File: config.mk
export PLATFORM = asap7
export DESIGN_NAME = pipelined_control_unit
export DESIGN_NICKNAME = d
export VERILOG_FILES = /design/src/rtl/pipelined_control_unit.sv
export SDC_FILE = /design/constraint.sdc
export NUM_CORES = 1
export LEC_CHECK = 0
export ABC_CLOCK_PERIOD_IN_PS = 266
export BUFFER_PORTS_ARGS = -buffer_cell BUFx2_ASAP7_75t_R
export CAP_MARGIN = 5
export CORE_ASPECT_RATIO = 0.8
export CORE_MARGIN = 3
export CORE_UTILIZATION = 49
export CORNER = BC
export DETAILED_ROUTE_END_ITERATION = 8
export PLACE_DENSITY = 0.8
export SLEW_MARGIN = 0
export SYNTH_ARGS = -nofsm -noshare
export SYNTH_HDL_FRONTEND = slang
export SYNTH_SLANG_ARGS = --single-unit
export TNS_END_PERCENT = 1
File: constraint.sdc
# times in ps, capacitances in fF
create_clock -name clk -period 266 [get_ports clk]
set_clock_uncertainty 5 [all_clocks]
set_input_delay 53.2 -clock clk [delete_from_list [all_inputs] [get_ports clk]]
set_output_delay 53.2 -clock clk [all_outputs]
set_load 0.5 [all_outputs]
File: src/rtl/pipelined_control_unit.sv
// RV32I control unit with ID decode, ID/EX, EX/MEM, MEM/WB control registers,
// load-use stall detection and branch-flush bubbling.
module pipelined_control_unit #(
  parameter int unsigned REG_ADDR_W   = 5,
  parameter bit          LOAD_USE_DET = 1'b1,
  parameter bit          ILLEGAL_NOP  = 1'b1
) (
  input  logic                  clk,
  input  logic                  reset,
  input  logic                  id_valid,
  input  logic [6:0]            opcode,
  input  logic [2:0]            func3,
  input  logic                  func7,
  input  logic [REG_ADDR_W-1:0] id_rs1,
  input  logic [REG_ADDR_W-1:0] id_rs2,
  input  logic [REG_ADDR_W-1:0] id_rd,
  input  logic                  ex_flush,
  output logic                  stall,
  output logic                  illegal,
  output logic                  ex_reg_write,
  output logic                  ex_mem_read,
  output logic                  ex_mem_write,
  output logic                  ex_mem_to_reg,
  output logic                  ex_alu_src,
  output logic                  ex_branch,
  output logic [1:0]            ex_alu_op,
  output logic [3:0]            ex_alu_ctrl,
  output logic [REG_ADDR_W-1:0] ex_rd,
  output logic                  mem_reg_write,
  output logic                  mem_mem_read,
  output logic                  mem_mem_write,
  output logic                  mem_mem_to_reg,
  output logic [REG_ADDR_W-1:0] mem_rd,
  output logic                  wb_reg_write,
  output logic                  wb_mem_to_reg,
  output logic [REG_ADDR_W-1:0] wb_rd
);

  localparam logic [6:0] OpR      = 7'b0110011;
  localparam logic [6:0] OpI      = 7'b0010011;
  localparam logic [6:0] OpLoad   = 7'b0000011;
  localparam logic [6:0] OpStore  = 7'b0100011;
  localparam logic [6:0] OpBranch = 7'b1100011;

  localparam logic [3:0] AluAnd  = 4'b0000;
  localparam logic [3:0] AluOr   = 4'b0001;
  localparam logic [3:0] AluAdd  = 4'b0010;
  localparam logic [3:0] AluXor  = 4'b0011;
  localparam logic [3:0] AluSll  = 4'b0100;
  localparam logic [3:0] AluSrl  = 4'b0101;
  localparam logic [3:0] AluSub  = 4'b0110;
  localparam logic [3:0] AluSlt  = 4'b0111;
  localparam logic [3:0] AluSltu = 4'b1000;
  localparam logic [3:0] AluSra  = 4'b1001;

  typedef struct packed {
    logic                  reg_write;
    logic                  mem_read;
    logic                  mem_write;
    logic                  mem_to_reg;
    logic                  alu_src;
    logic                  branch;
    logic [1:0]            alu_op;
    logic [3:0]            alu_ctrl;
    logic [REG_ADDR_W-1:0] rd;
  } ex_ctrl_t;

  typedef struct packed {
    logic                  reg_write;
    logic                  mem_read;
    logic                  mem_write;
    logic                  mem_to_reg;
    logic [REG_ADDR_W-1:0] rd;
  } mem_ctrl_t;

  typedef struct packed {
    logic                  reg_write;
    logic                  mem_to_reg;
    logic [REG_ADDR_W-1:0] rd;
  } wb_ctrl_t;

  function automatic ex_ctrl_t bubble();
    ex_ctrl_t b;
    b          = '0;
    b.alu_ctrl = AluAdd;
    return b;
  endfunction

  // f7 selects SUB only at f3=000 and SRA only at f3=101; callers pre-gate it.
  function automatic logic [3:0] alu_fn(input logic [2:0] f3, input logic f7);
    logic [3:0] fn;
    case (f3)
      3'b000:  fn = f7 ? AluSub : AluAdd;
      3'b001:  fn = AluSll;
      3'b010:  fn = AluSlt;
      3'b011:  fn = AluSltu;
      3'b100:  fn = AluXor;
      3'b101:  fn = f7 ? AluSra : AluSrl;
      3'b110:  fn = AluOr;
      default: fn = AluAnd;
    endcase
    return fn;
  endfunction

  ex_ctrl_t  dec, ex_d, ex_q;
  mem_ctrl_t mem_d, mem_q;
  wb_ctrl_t  wb_d, wb_q;
  logic      legal, uses_rs1, uses_rs2, hazard;

  always_comb begin
    dec      = bubble();
    legal    = 1'b1;
    uses_rs1 = 1'b0;
    uses_rs2 = 1'b0;
    case (opcode)
      OpR: begin
        dec.reg_write = 1'b1;
        dec.alu_op    = 2'b10;
        dec.alu_ctrl  = alu_fn(func3, func7);
        uses_rs1      = 1'b1;
        uses_rs2      = 1'b1;
      end
      OpI: begin
        dec.reg_write = 1'b1;
        dec.alu_src   = 1'b1;
        dec.alu_op    = 2'b11;
        dec.alu_ctrl  = alu_fn(func3, func7 & (func3 == 3'b101));
        uses_rs1      = 1'b1;
      end
      OpLoad: begin
        dec.reg_write  = 1'b1;
        dec.mem_read   = 1'b1;
        dec.mem_to_reg = 1'b1;
        dec.alu_src    = 1'b1;
        uses_rs1       = 1'b1;
      end
      OpStore: begin
        dec.mem_write = 1'b1;
        dec.alu_src   = 1'b1;
        uses_rs1      = 1'b1;
        uses_rs2      = 1'b1;
      end
      OpBranch: begin
        dec.branch   = 1'b1;
        dec.alu_op   = 2'b01;
        dec.alu_ctrl = AluSub;
        uses_rs1     = 1'b1;
        uses_rs2     = 1'b1;
      end
      default: legal = 1'b0;
    endcase
    if (legal) dec.rd = id_rd;
    if (dec.rd == '0) dec.reg_write = 1'b0;
  end

  always_comb begin
    hazard = ex_q.mem_read && (ex_q.rd != '0) &&
             ((uses_rs1 && (ex_q.rd == id_rs1)) || (uses_rs2 && (ex_q.rd == id_rs2)));
    // A flush kills the ID instruction, so a stall would only delay the redirect.
    stall   = LOAD_USE_DET && id_valid && !ex_flush && hazard;
    illegal = ILLEGAL_NOP && id_valid && !legal;
    ex_d    = (id_valid && !ex_flush && !stall) ? dec : bubble();
    mem_d   = '{reg_write: ex_q.reg_write, mem_read: ex_q.mem_read, mem_write: ex_q.mem_write,
                mem_to_reg: ex_q.mem_to_reg, rd: ex_q.rd};
    wb_d    = '{reg_write: mem_q.reg_write, mem_to_reg: mem_q.mem_to_reg, rd: mem_q.rd};
  end

  always_ff @(posedge clk or posedge reset) begin
    if (reset) begin
      ex_q  <= bubble();
      mem_q <= '0;
      wb_q  <= '0;
    end else begin
      ex_q  <= ex_d;
      mem_q <= mem_d;
      wb_q  <= wb_d;
    end
  end

  assign ex_reg_write   = ex_q.reg_write;
  assign ex_mem_read    = ex_q.mem_read;
  assign ex_mem_write   = ex_q.mem_write;
  assign ex_mem_to_reg  = ex_q.mem_to_reg;
  assign ex_alu_src     = ex_q.alu_src;
  assign ex_branch      = ex_q.branch;
  assign ex_alu_op      = ex_q.alu_op;
  assign ex_alu_ctrl    = ex_q.alu_ctrl;
  assign ex_rd          = ex_q.rd;
  assign mem_reg_write  = mem_q.reg_write;
  assign mem_mem_read   = mem_q.mem_read;
  assign mem_mem_write  = mem_q.mem_write;
  assign mem_mem_to_reg = mem_q.mem_to_reg;
  assign mem_rd         = mem_q.rd;
  assign wb_reg_write   = wb_q.reg_write;
  assign wb_mem_to_reg  = wb_q.mem_to_reg;
  assign wb_rd          = wb_q.rd;

endmodule

==> impl_metrics.csv, run 1 <==
group,metric,value,unit
run_status,status,"completed",
die,rows,20,
clocking,cts_setup_buffers,0,
global_route,grt-ovfl-total,0,
pwr,p_per_area,9310,nW/um2
sta,relSlewSlack,0.785,
placed_design,numPortBuffers,64,
die,die_h,11.8,um
yosys,yosysSeqAreaShare,0.562,
global_route,grt_start_max_net_pins,32,
finish,mostFrequentLayoutCell,"BUFx2",
die,dieArea,158,um2
drt,drt-pass1-iter-count,2,
sta,final-hold-violation-count,0,
yosys,synth-seq-cells,31,
finish,n_antenna_cell,0,
clocking,cts_tree,"built",
worst_setup_path,cp_cell_sequence,"XOR2x2 > NAND2x1 > OR5x1 > OR3x1 > NAND2x1 > BUFx3",
finish,fin_cells,280,
yosys,avgSynthCellArea,0.148,um2
global_route,track_usage,0.0397,
worst_setup_path,cp.required,208,ps
sta,report.final.slew_viol_count,0,
finish,n_fill_cell,217,
yosys,ys_top_cells_by_area,"DFFASRHQNx1, INVx1, XNOR2x2",
drt,drtIter0Drc,42,
finish,multi_input_area,6.87,um2
sta,whs,19.5,ps
finish,final_cell_mix,"BUFx2, INVx1, DFFASRHQNx1, TIEHIx1",
finish,regArea,11.8,um2
sta,final.setup.worst_slack,1.53,ps
placed_design,gp_congestion,0.491,
yosys,ys_warn_count,1,
clocking,htree_levels,2,
yosys,synth_fa_ha_area_frac,0,
worst_setup_path,regToRegSetupSlack,32,ps
yosys,postSynthCellCount,141,
clocking,numCtsBuffers,5,
placed_design,hpwl,453,um
yosys,yosys.area_share.simple,0.191,
drt,routed-via-count,1539,
finish,fin_area,28.6,um2
drt,drc,0,
drt,wl_per_cell,1.83,um
placed_design,dpl_cell_area,27.8,um2
pwr,p_leak,13.5,nW
clocking,root_buffer,"BUFx2",
worst_setup_path,cpPeakStageDelay,56,ps
sta,post-route-min-period,264,ps
worst_setup_path,cpMaxStageDelayCell,"DFFASRHQNx1",
sta,setup_viol,0,
worst_setup_path,r2r_start,"ex_rd[0]",
min_path,hp-start,"id_rd[4]",
sta,tightestPinTransition,68.9,ps
worst_setup_path,endpoint_kind,"output pin",
drt,drt_wl_total,513,um
sta,period_share,0.994,
drt,routed_via_density,5.50,
worst_setup_path,crit_start,"ex_rd[1]",
yosys,synth_top_cell_by_area,"DFFASRHQNx1",
global_route,grt_pass1_vias,1495,
yosys,synth_compound_area_frac,0.0592,
placed_design,dp_slack,27.6,ps
clocking,clock_latency,36,ps
die,start_util,0.535,
sta,setup_tns,0,ps
flow_run,maxCapViolations,0,
die,num_io_pins,65,
placed_design,dpl.cell_count,272,
worst_setup_path,path_class,"flop to output pin",
global_route,grt_pass1_wl,766,um
yosys,synth_xor_area_frac,0.0780,
yosys,netlist.area_leader.share,0.562,
pwr,vdd_drop_max,3.13,mV
min_path,min_path_type,"input pin to flop",
worst_setup_path,cp_common_cell,"NAND2x1",
yosys,synth.distinct_cells,26,
worst_setup_path,cp_max_fo,4,
drt,detail-route-antenna-nets,0,
yosys,syn_area,20.9,um2
worst_setup_path,crit_arrival,206,ps
finish,layout-drive-gt1-share,0.433,
finish,nets,269,
die,die_x,13.3,um
sta,rsz0062_at_grt,"true",
clocking,clockBufferDepth,2,
worst_setup_path,crit_path_start_kind,"flop",
yosys,synth_comb_area_leader,"simple AND/OR/NAND/NOR gates",
clocking,cts_sinks,31,
die,core,39.1,um2
finish,syn_to_final_growth,36.9,%
clocking,clk_pin_slew_worst_paths,21,ps
sta,fmax,3780,MHz
synthesized netlist by cell type (all sizes together):
cell	instances
OR2	1
AO21	5
XOR2	2
OA211	6
AND2	4
NAND2	4
OR5	3
AND5	3
OA21	1
NOR2	4
INV	43
OR4	4
BUF	4
TIEHI	1
DFFASRHQN	31
OR3	3
AND3	10
AND4	4
XNOR2	8
final cells by class:
class	instances	area share
repair buffers	65	0.166
clock inverters	1	0.00255
clock buffers	7	0.0270
flip-flops and latches	31	0.410
inverters	43	0.0657
tie cells	31	0.0474
well taps	40	0.0407
multi-input cells	62	0.240
stage by stage:
step	util	power, mW
6_report	0.733	0.267
3_5_place_dp	0.711	0.141
4_1_cts	0.733	0.268
3_3_place_gp	0.711	0.140
5_1_grt	0.733	0.275
2_1_floorplan	-	0.126
final timing paths:
kind | endpoint | cells past startpoint
worst max-delay path | stall | 6
worst min-delay path | ex_rd[4] | 2
worst max register to register | ex_alu_ctrl[2] | 5
worst min register to register | mem_reg_write | 1
max in group asynchronous | ex_alu_ctrl[1] | 3
min in group asynchronous | ex_mem_write | 3
critical path, delay by kind of cell, from the launching register on:
family	cells	cell delay, ps
buf+inv	1	13
xor+xnor	1	30
simple gates	4	70
flops	1	56
per-layer routing:
layer / vias to the layer above / wire length, um / global-route usage
M2: 777 / 134 / 0.0625
M5: 0 / 64 / 0.0307
M6: 0 / 0 / 0
M7: - / 0 / 0
M1: 602 / - / -
M3: 114 / 222 / 0.0727
M4: 46 / 92 / 0.0331
cells by family after synthesis:
group | after synthesis
AO/OA/AOI/OAI | 12
AND/OR/NAND/NOR | 40
XOR/XNOR | 10
flip-flops | 31
other | 1
buffers and inverters | 47
power by group:
group | switching (mW) | internal, mW
registers | 0.000327 | 0.0968
clock network | 0.0599 | 0.0693
logic | 0.0219 | 0.0186
repair_timing:
item	in CTS	in global routing
setup endpoints to repair	1	1
hold endpoints to repair	0	0
cloned	0	0
pin swaps	5	1
gates resized for setup	1	0
hold buffers	0	0
Power figures use the tool's default switching activity.
==> run 2: changes to the inputs <==
--- a/config.mk
+++ b/config.mk
@@ -13,6 +13,7 @@
 export CORE_UTILIZATION = 49
 export CORNER = BC
 export DETAILED_ROUTE_END_ITERATION = 8
+export MAX_ROUTING_LAYER = M5
 export PLACE_DENSITY = 0.8
 export SLEW_MARGIN = 0
 export SYNTH_ARGS = -nofsm -noshare
==> impl_metrics.csv, run 2 (same netlist as run 1, synthesis figures left out) <==
group,metric,value,unit
run_status,status,"completed",
sta,period_share,0.993,
drt,drc,0,
placed_design,numPortBuffers,64,
sta,setup_viol,0,
clocking,cts_tree,"built",
clocking,htree_levels,2,
min_path,min_path_cells,2,
worst_setup_path,crit_arrival,206,ps
die,die_h,11.8,um
worst_setup_path,path_class,"flop to output pin",
clocking,root_buffer,"BUFx2",
worst_setup_path,cp_max_fo,4,
die,core,39.1,um2
worst_setup_path,cpPeakStageDelay,57,ps
drt,detail-route-antenna-nets,0,
clocking,clockBufferDepth,2,
drt,drtIter0Drc,51,
worst_setup_path,endpoint_kind,"output pin",
sta,whs,19.5,ps
sta,rsz0062_at_grt,"true",
sta,fmax,3790,MHz
clocking,cts_setup_buffers,0,
placed_design,hpwl,454,um
finish,n_antenna_cell,0,
pwr,p_leak,13.5,nW
sta,post-route-min-period,264,ps
finish,nets,269,
finish,multi_input_area,6.87,um2
finish,syn_to_final_growth,36.9,%
finish,fin_cells,280,
finish,n_fill_cell,222,
worst_setup_path,crit_buf_inv,1,
worst_setup_path,cpMaxStageDelayCell,"DFFASRHQNx1",
clocking,hold_buffers,0,
die,start_util,0.535,
global_route,grt_pass1_vias,1485,
min_path,min_path_type,"input pin to flop",
worst_setup_path,crit_path_start_kind,"flop",
worst_setup_path,cp_common_cell,"NAND2x1",
clocking,numCtsBuffers,5,
flow_run,maxCapViolations,0,
sta,setup_tns,0,ps
placed_design,dpl.cell_count,272,
die,die_x,13.3,um
worst_setup_path,cp_cell_sequence,"XOR2x2 > NAND2x1 > OR5x1 > OR3x1 > NAND2x1 > BUFx3",
finish,layout-drive-gt1-share,0.433,
global_route,grt_pass1_wl,778,um
die,dieArea,158,um2
placed_design,gp_congestion,0.544,
global_route,track_usage,0.0521,
drt,drt_wl_total,510,um
sta,final-hold-violation-count,0,
worst_setup_path,critical_path_cell_count,6,
sta,report.final.slew_viol_count,0,
drt,routed_via_density,5.43,
drt,routed-via-count,1521,
clocking,clk_pin_slew_worst_paths,21,ps
drt,wl_per_cell,1.82,um
clocking,clock_latency,36,ps
sta,tightestPinTransition,69.8,ps
finish,regArea,11.8,um2
worst_setup_path,worst_path_dominant_cell_family,"simple AND/OR/NAND/NOR gates",
finish,final_cell_mix,"BUFx2, INVx1, DFFASRHQNx1, TIEHIx1",
clocking,cts_sinks,31,
drt,drt-pass1-iter-count,2,
finish,mostFrequentLayoutCell,"BUFx2",
global_route,grt-ovfl-total,0,
die,num_io_pins,65,
worst_setup_path,cp.required,208,ps
sta,relSlewSlack,0.782,
pwr,p_per_area,9310,nW/um2
pwr,vdd_drop_max,2.69,mV
die,rows,20,
global_route,grt_start_max_net_pins,32,
worst_setup_path,r2r_cells,5,
==> run 2: cell counts in the layout (fill, tap and decap cells not counted) <==
No cell type changed its count.
==> run 2: worst paths after layout <==
kind / startpoint / endpoint / slack (ps)
setup / recovery: ex_rd[1] / stall / 2
hold / removal: id_rd[3] / ex_rd[3] / 19
setup reg to reg: ex_rd[0] / ex_alu_op[0] / 30
hold reg to reg: ex_reg_write / mem_reg_write / 26
max in group asynchronous: reset / ex_alu_ctrl[1] / 184
min in group asynchronous: reset / wb_reg_write / 32
==> run 2: power by group <==
group          internal, mW  switching (mW)
registers            0.0968        0.000328
logic                0.0186          0.0218
clock network        0.0693          0.0598
total                 0.185          0.0820
==> run 2: layout make-up <==
| type | instances | share of cell area |
|---|---|---|
| tie | 31 | 0.0474 |
| clock buffer | 7 | 0.0270 |
| sequential | 31 | 0.410 |
| timing repair buffer | 65 | 0.166 |
| inverter | 43 | 0.0657 |
| clock inverter | 1 | 0.00255 |
| multi-input combinational | 62 | 0.240 |
| tap | 40 | 0.0407 |
==> run 2: routing by layer <==
metal | vias to the layer above | global-route usage | wire length [um]
M4 | 45 | 0.0264 | 75
M2 | 775 | 0.0695 | 149
M7 | - | - | 0
M6 | 0 | - | 0
M5 | 0 | 0.0255 | 54
M1 | 601 | - | -
M3 | 100 | 0.0766 | 230
==> run 2: what timing repair did <==
action                                  4_1_cts  5_1_grt
pin swaps                                     5        1
endpoints found under the setup margin        1        1
resized for setup                             1        0
==> run 2: stage by stage <==
stage	util	area, um2	power, mW	setup WS, ps
2_1_floorplan	-	22.2	0.126	54.9
4_1_cts	0.733	28.6	0.268	-0.853
3_5_place_dp	0.711	27.8	0.141	27.4
6_report	0.733	28.6	0.267	1.81
3_3_place_gp	0.711	27.8	0.140	28.6
5_1_grt	0.733	28.6	0.275	-3.85
==> run 3: changes to the inputs <==
--- a/config.mk
+++ b/config.mk
@@ -10,11 +10,10 @@
 export CAP_MARGIN = 5
 export CORE_ASPECT_RATIO = 0.8
 export CORE_MARGIN = 3
-export CORE_UTILIZATION = 49
+export CORE_UTILIZATION = 30
 export CORNER = BC
 export DETAILED_ROUTE_END_ITERATION = 8
 export MAX_ROUTING_LAYER = M5
-export PLACE_DENSITY = 0.8
 export SLEW_MARGIN = 0
 export SYNTH_ARGS = -nofsm -noshare
 export SYNTH_HDL_FRONTEND = slang
==> impl_metrics.csv, run 3 (same netlist as run 1, synthesis figures left out) <==
group,metric,value,unit
finish,layout-drive-gt1-share,0.433,
drt,routed-via-count,1533,
clocking,clock_latency,36,ps
worst_setup_path,endpoint_kind,"output pin",
global_route,grt-ovfl-total,0,
sta,report.final.slew_viol_count,0,
worst_setup_path,crit_path_start_kind,"flop",
clocking,cts_sinks,31,
global_route,grt_start_max_net_pins,32,
clocking,htree_levels,2,
global_route,grt_pass1_vias,1460,
worst_setup_path,cp.required,208,ps
drt,drt-pass1-iter-count,4,
clocking,clk_pin_slew_worst_paths,20,ps
global_route,grtUsagem3,0.0509,
die,start_util,0.321,
clocking,numCtsBuffers,5,
worst_setup_path,cpMaxStageDelayCell,"DFFASRHQNx1",
global_route,grt_use_m4,0.0296,
die,core,65.2,um2
sta,setup_viol,0,
sta,fmax,3780,MHz
die,dieArea,207,um2
clocking,root_buffer,"BUFx2",
placed_design,numPortBuffers,64,
finish,nets,269,
die,die_x,15.3,um
placed_design,dpl.cell_count,284,
worst_setup_path,cp_max_fo,4,
die,rows,26,
drt,wl_m4,107,um
sta,post-route-min-period,264,ps
clocking,clockBufferDepth,2,
drt,drtIter0Drc,12,
die,num_io_pins,65,
min_path,min_path_type,"input pin to flop",
die,die_h,13.5,um
drt,routed_via_density,5.25,
clocking,cts_tree,"built",
drt,drt-m2-wl,189,um
sta,relSlewSlack,0.779,
pwr,p_leak,13.4,nW
finish,final_core_util,0.444,
finish,fin_cells,292,
worst_setup_path,path_class,"flop to output pin",
worst_setup_path,cp_cell_sequence,"XOR2x2 > NAND2x1 > OR5x1 > OR3x1 > NAND2x1 > BUFx3",
finish,final_cell_mix,"BUFx2, INVx1, DFFASRHQNx1, TIEHIx1",
sta,period_share,0.994,
sta,final-hold-violation-count,0,
global_route,grt_pass1_wl,809,um
global_route,grtUsagem2,0.0611,
drt,drc,0,
placed_design,gp_congestion,0.544,
worst_setup_path,crit_arrival,206,ps
drt,drt_wl_total,548,um
sta,rsz0062_at_grt,"true",
pwr,fin_total_pwr,0.258,mW
run_status,status,"completed",
clocking,hold_buffers,0,
global_route,track_usage,0.0413,
drt,wl_per_cell,1.88,um
worst_setup_path,cp_common_cell,"NAND2x1",
drt,m3WireLength,210,um
pwr,p_per_area,8910,nW/um2
pwr,vdd_drop_max,2.41,mV
sta,tightestPinTransition,70.8,ps
finish,n_antenna_cell,0,
worst_setup_path,cpPeakStageDelay,56,ps
sta,setup_tns,0,ps
drt,detail-route-antenna-nets,0,
finish,mostFrequentLayoutCell,"BUFx2",
placed_design,hpwl,480,um
finish,syn_to_final_growth,38.3,%
global_route,top_usage_layer,"M2",
flow_run,maxCapViolations,0,
-- run 3: changes by cell type in the layout (fill, tap and decap cells not counted) --
cell    previous run  this run
BUFx12             1         0
INVx3              1         0
BUFx8              1         2
BUFx2             68        69
-- run 3: final timing paths --
kind	from	to	slack (ps)	cells past startpoint
max in group asynchronous	reset	ex_alu_ctrl[1]	183	3
hold reg to reg	mem_rd[4]	wb_rd[4]	26	1
setup / recovery	ex_rd[1]	stall	2	6
min in group asynchronous	reset	wb_rd[2]	32	3
setup reg to reg	ex_rd[0]	ex_alu_ctrl[2]	31	5
hold / removal	id_rd[4]	ex_rd[4]	20	2
-- run 3: layout make-up --
cell class,count,area [um2]
Fill cell,362,36.3
Sequential cell,31,11.8
Multi-Input combinational cell,62,6.87
Timing Repair Buffer,65,4.77
Inverter,43,1.88
Tap cell,52,1.52
Tie cell,31,1.36
Clock buffer,8,0.787
-- run 3: what timing repair did --
item / 4_1_cts / 5_1_grt
resized for setup: 1 / 0
pin swaps: 5 / 2
setup endpoints to repair: 1 / 1
setup buffers: 0 / 0
-- run 3: stage by stage --
step | worst slack [ps] | hold slack [ps] | area (um2)
after detailed placement | 28.3 | 27.9 | 28.1
after floorplan | 54.9 | 27.6 | 22.2
after CTS | -3.57 | 18.5 | 28.9
after global routing | -7.71 | 18.4 | 28.9
after global placement | 29.3 | 27.7 | 28.1
final | 1.60 | 19.9 | 28.9
-- run 3: metal layers --
metal | part of all wire | vias up
M1 | - | 600
M2 | 0.34 | 783
M3 | 0.38 | 108
M4 | 0.20 | 42
M5 | 0.075 | 0
M6 | 0 | 0
M7 | 0 | -
-- run 3: where the power goes --
group / total (mW) / internal (mW) / switching, mW
clock: 0.120 / 0.0636 / 0.0565
sequential: 0.0972 / 0.0969 / 0.000330
combinational: 0.0405 / 0.0186 / 0.0219
-- run 3: critical path, delay by kind of cell, from the launching register on --
family,cells,cell delay (ps)
DFF,1,56
xor gates and xnor gates,1,30
and+or+nand+nor,4,69
buffers and inverters,1,14
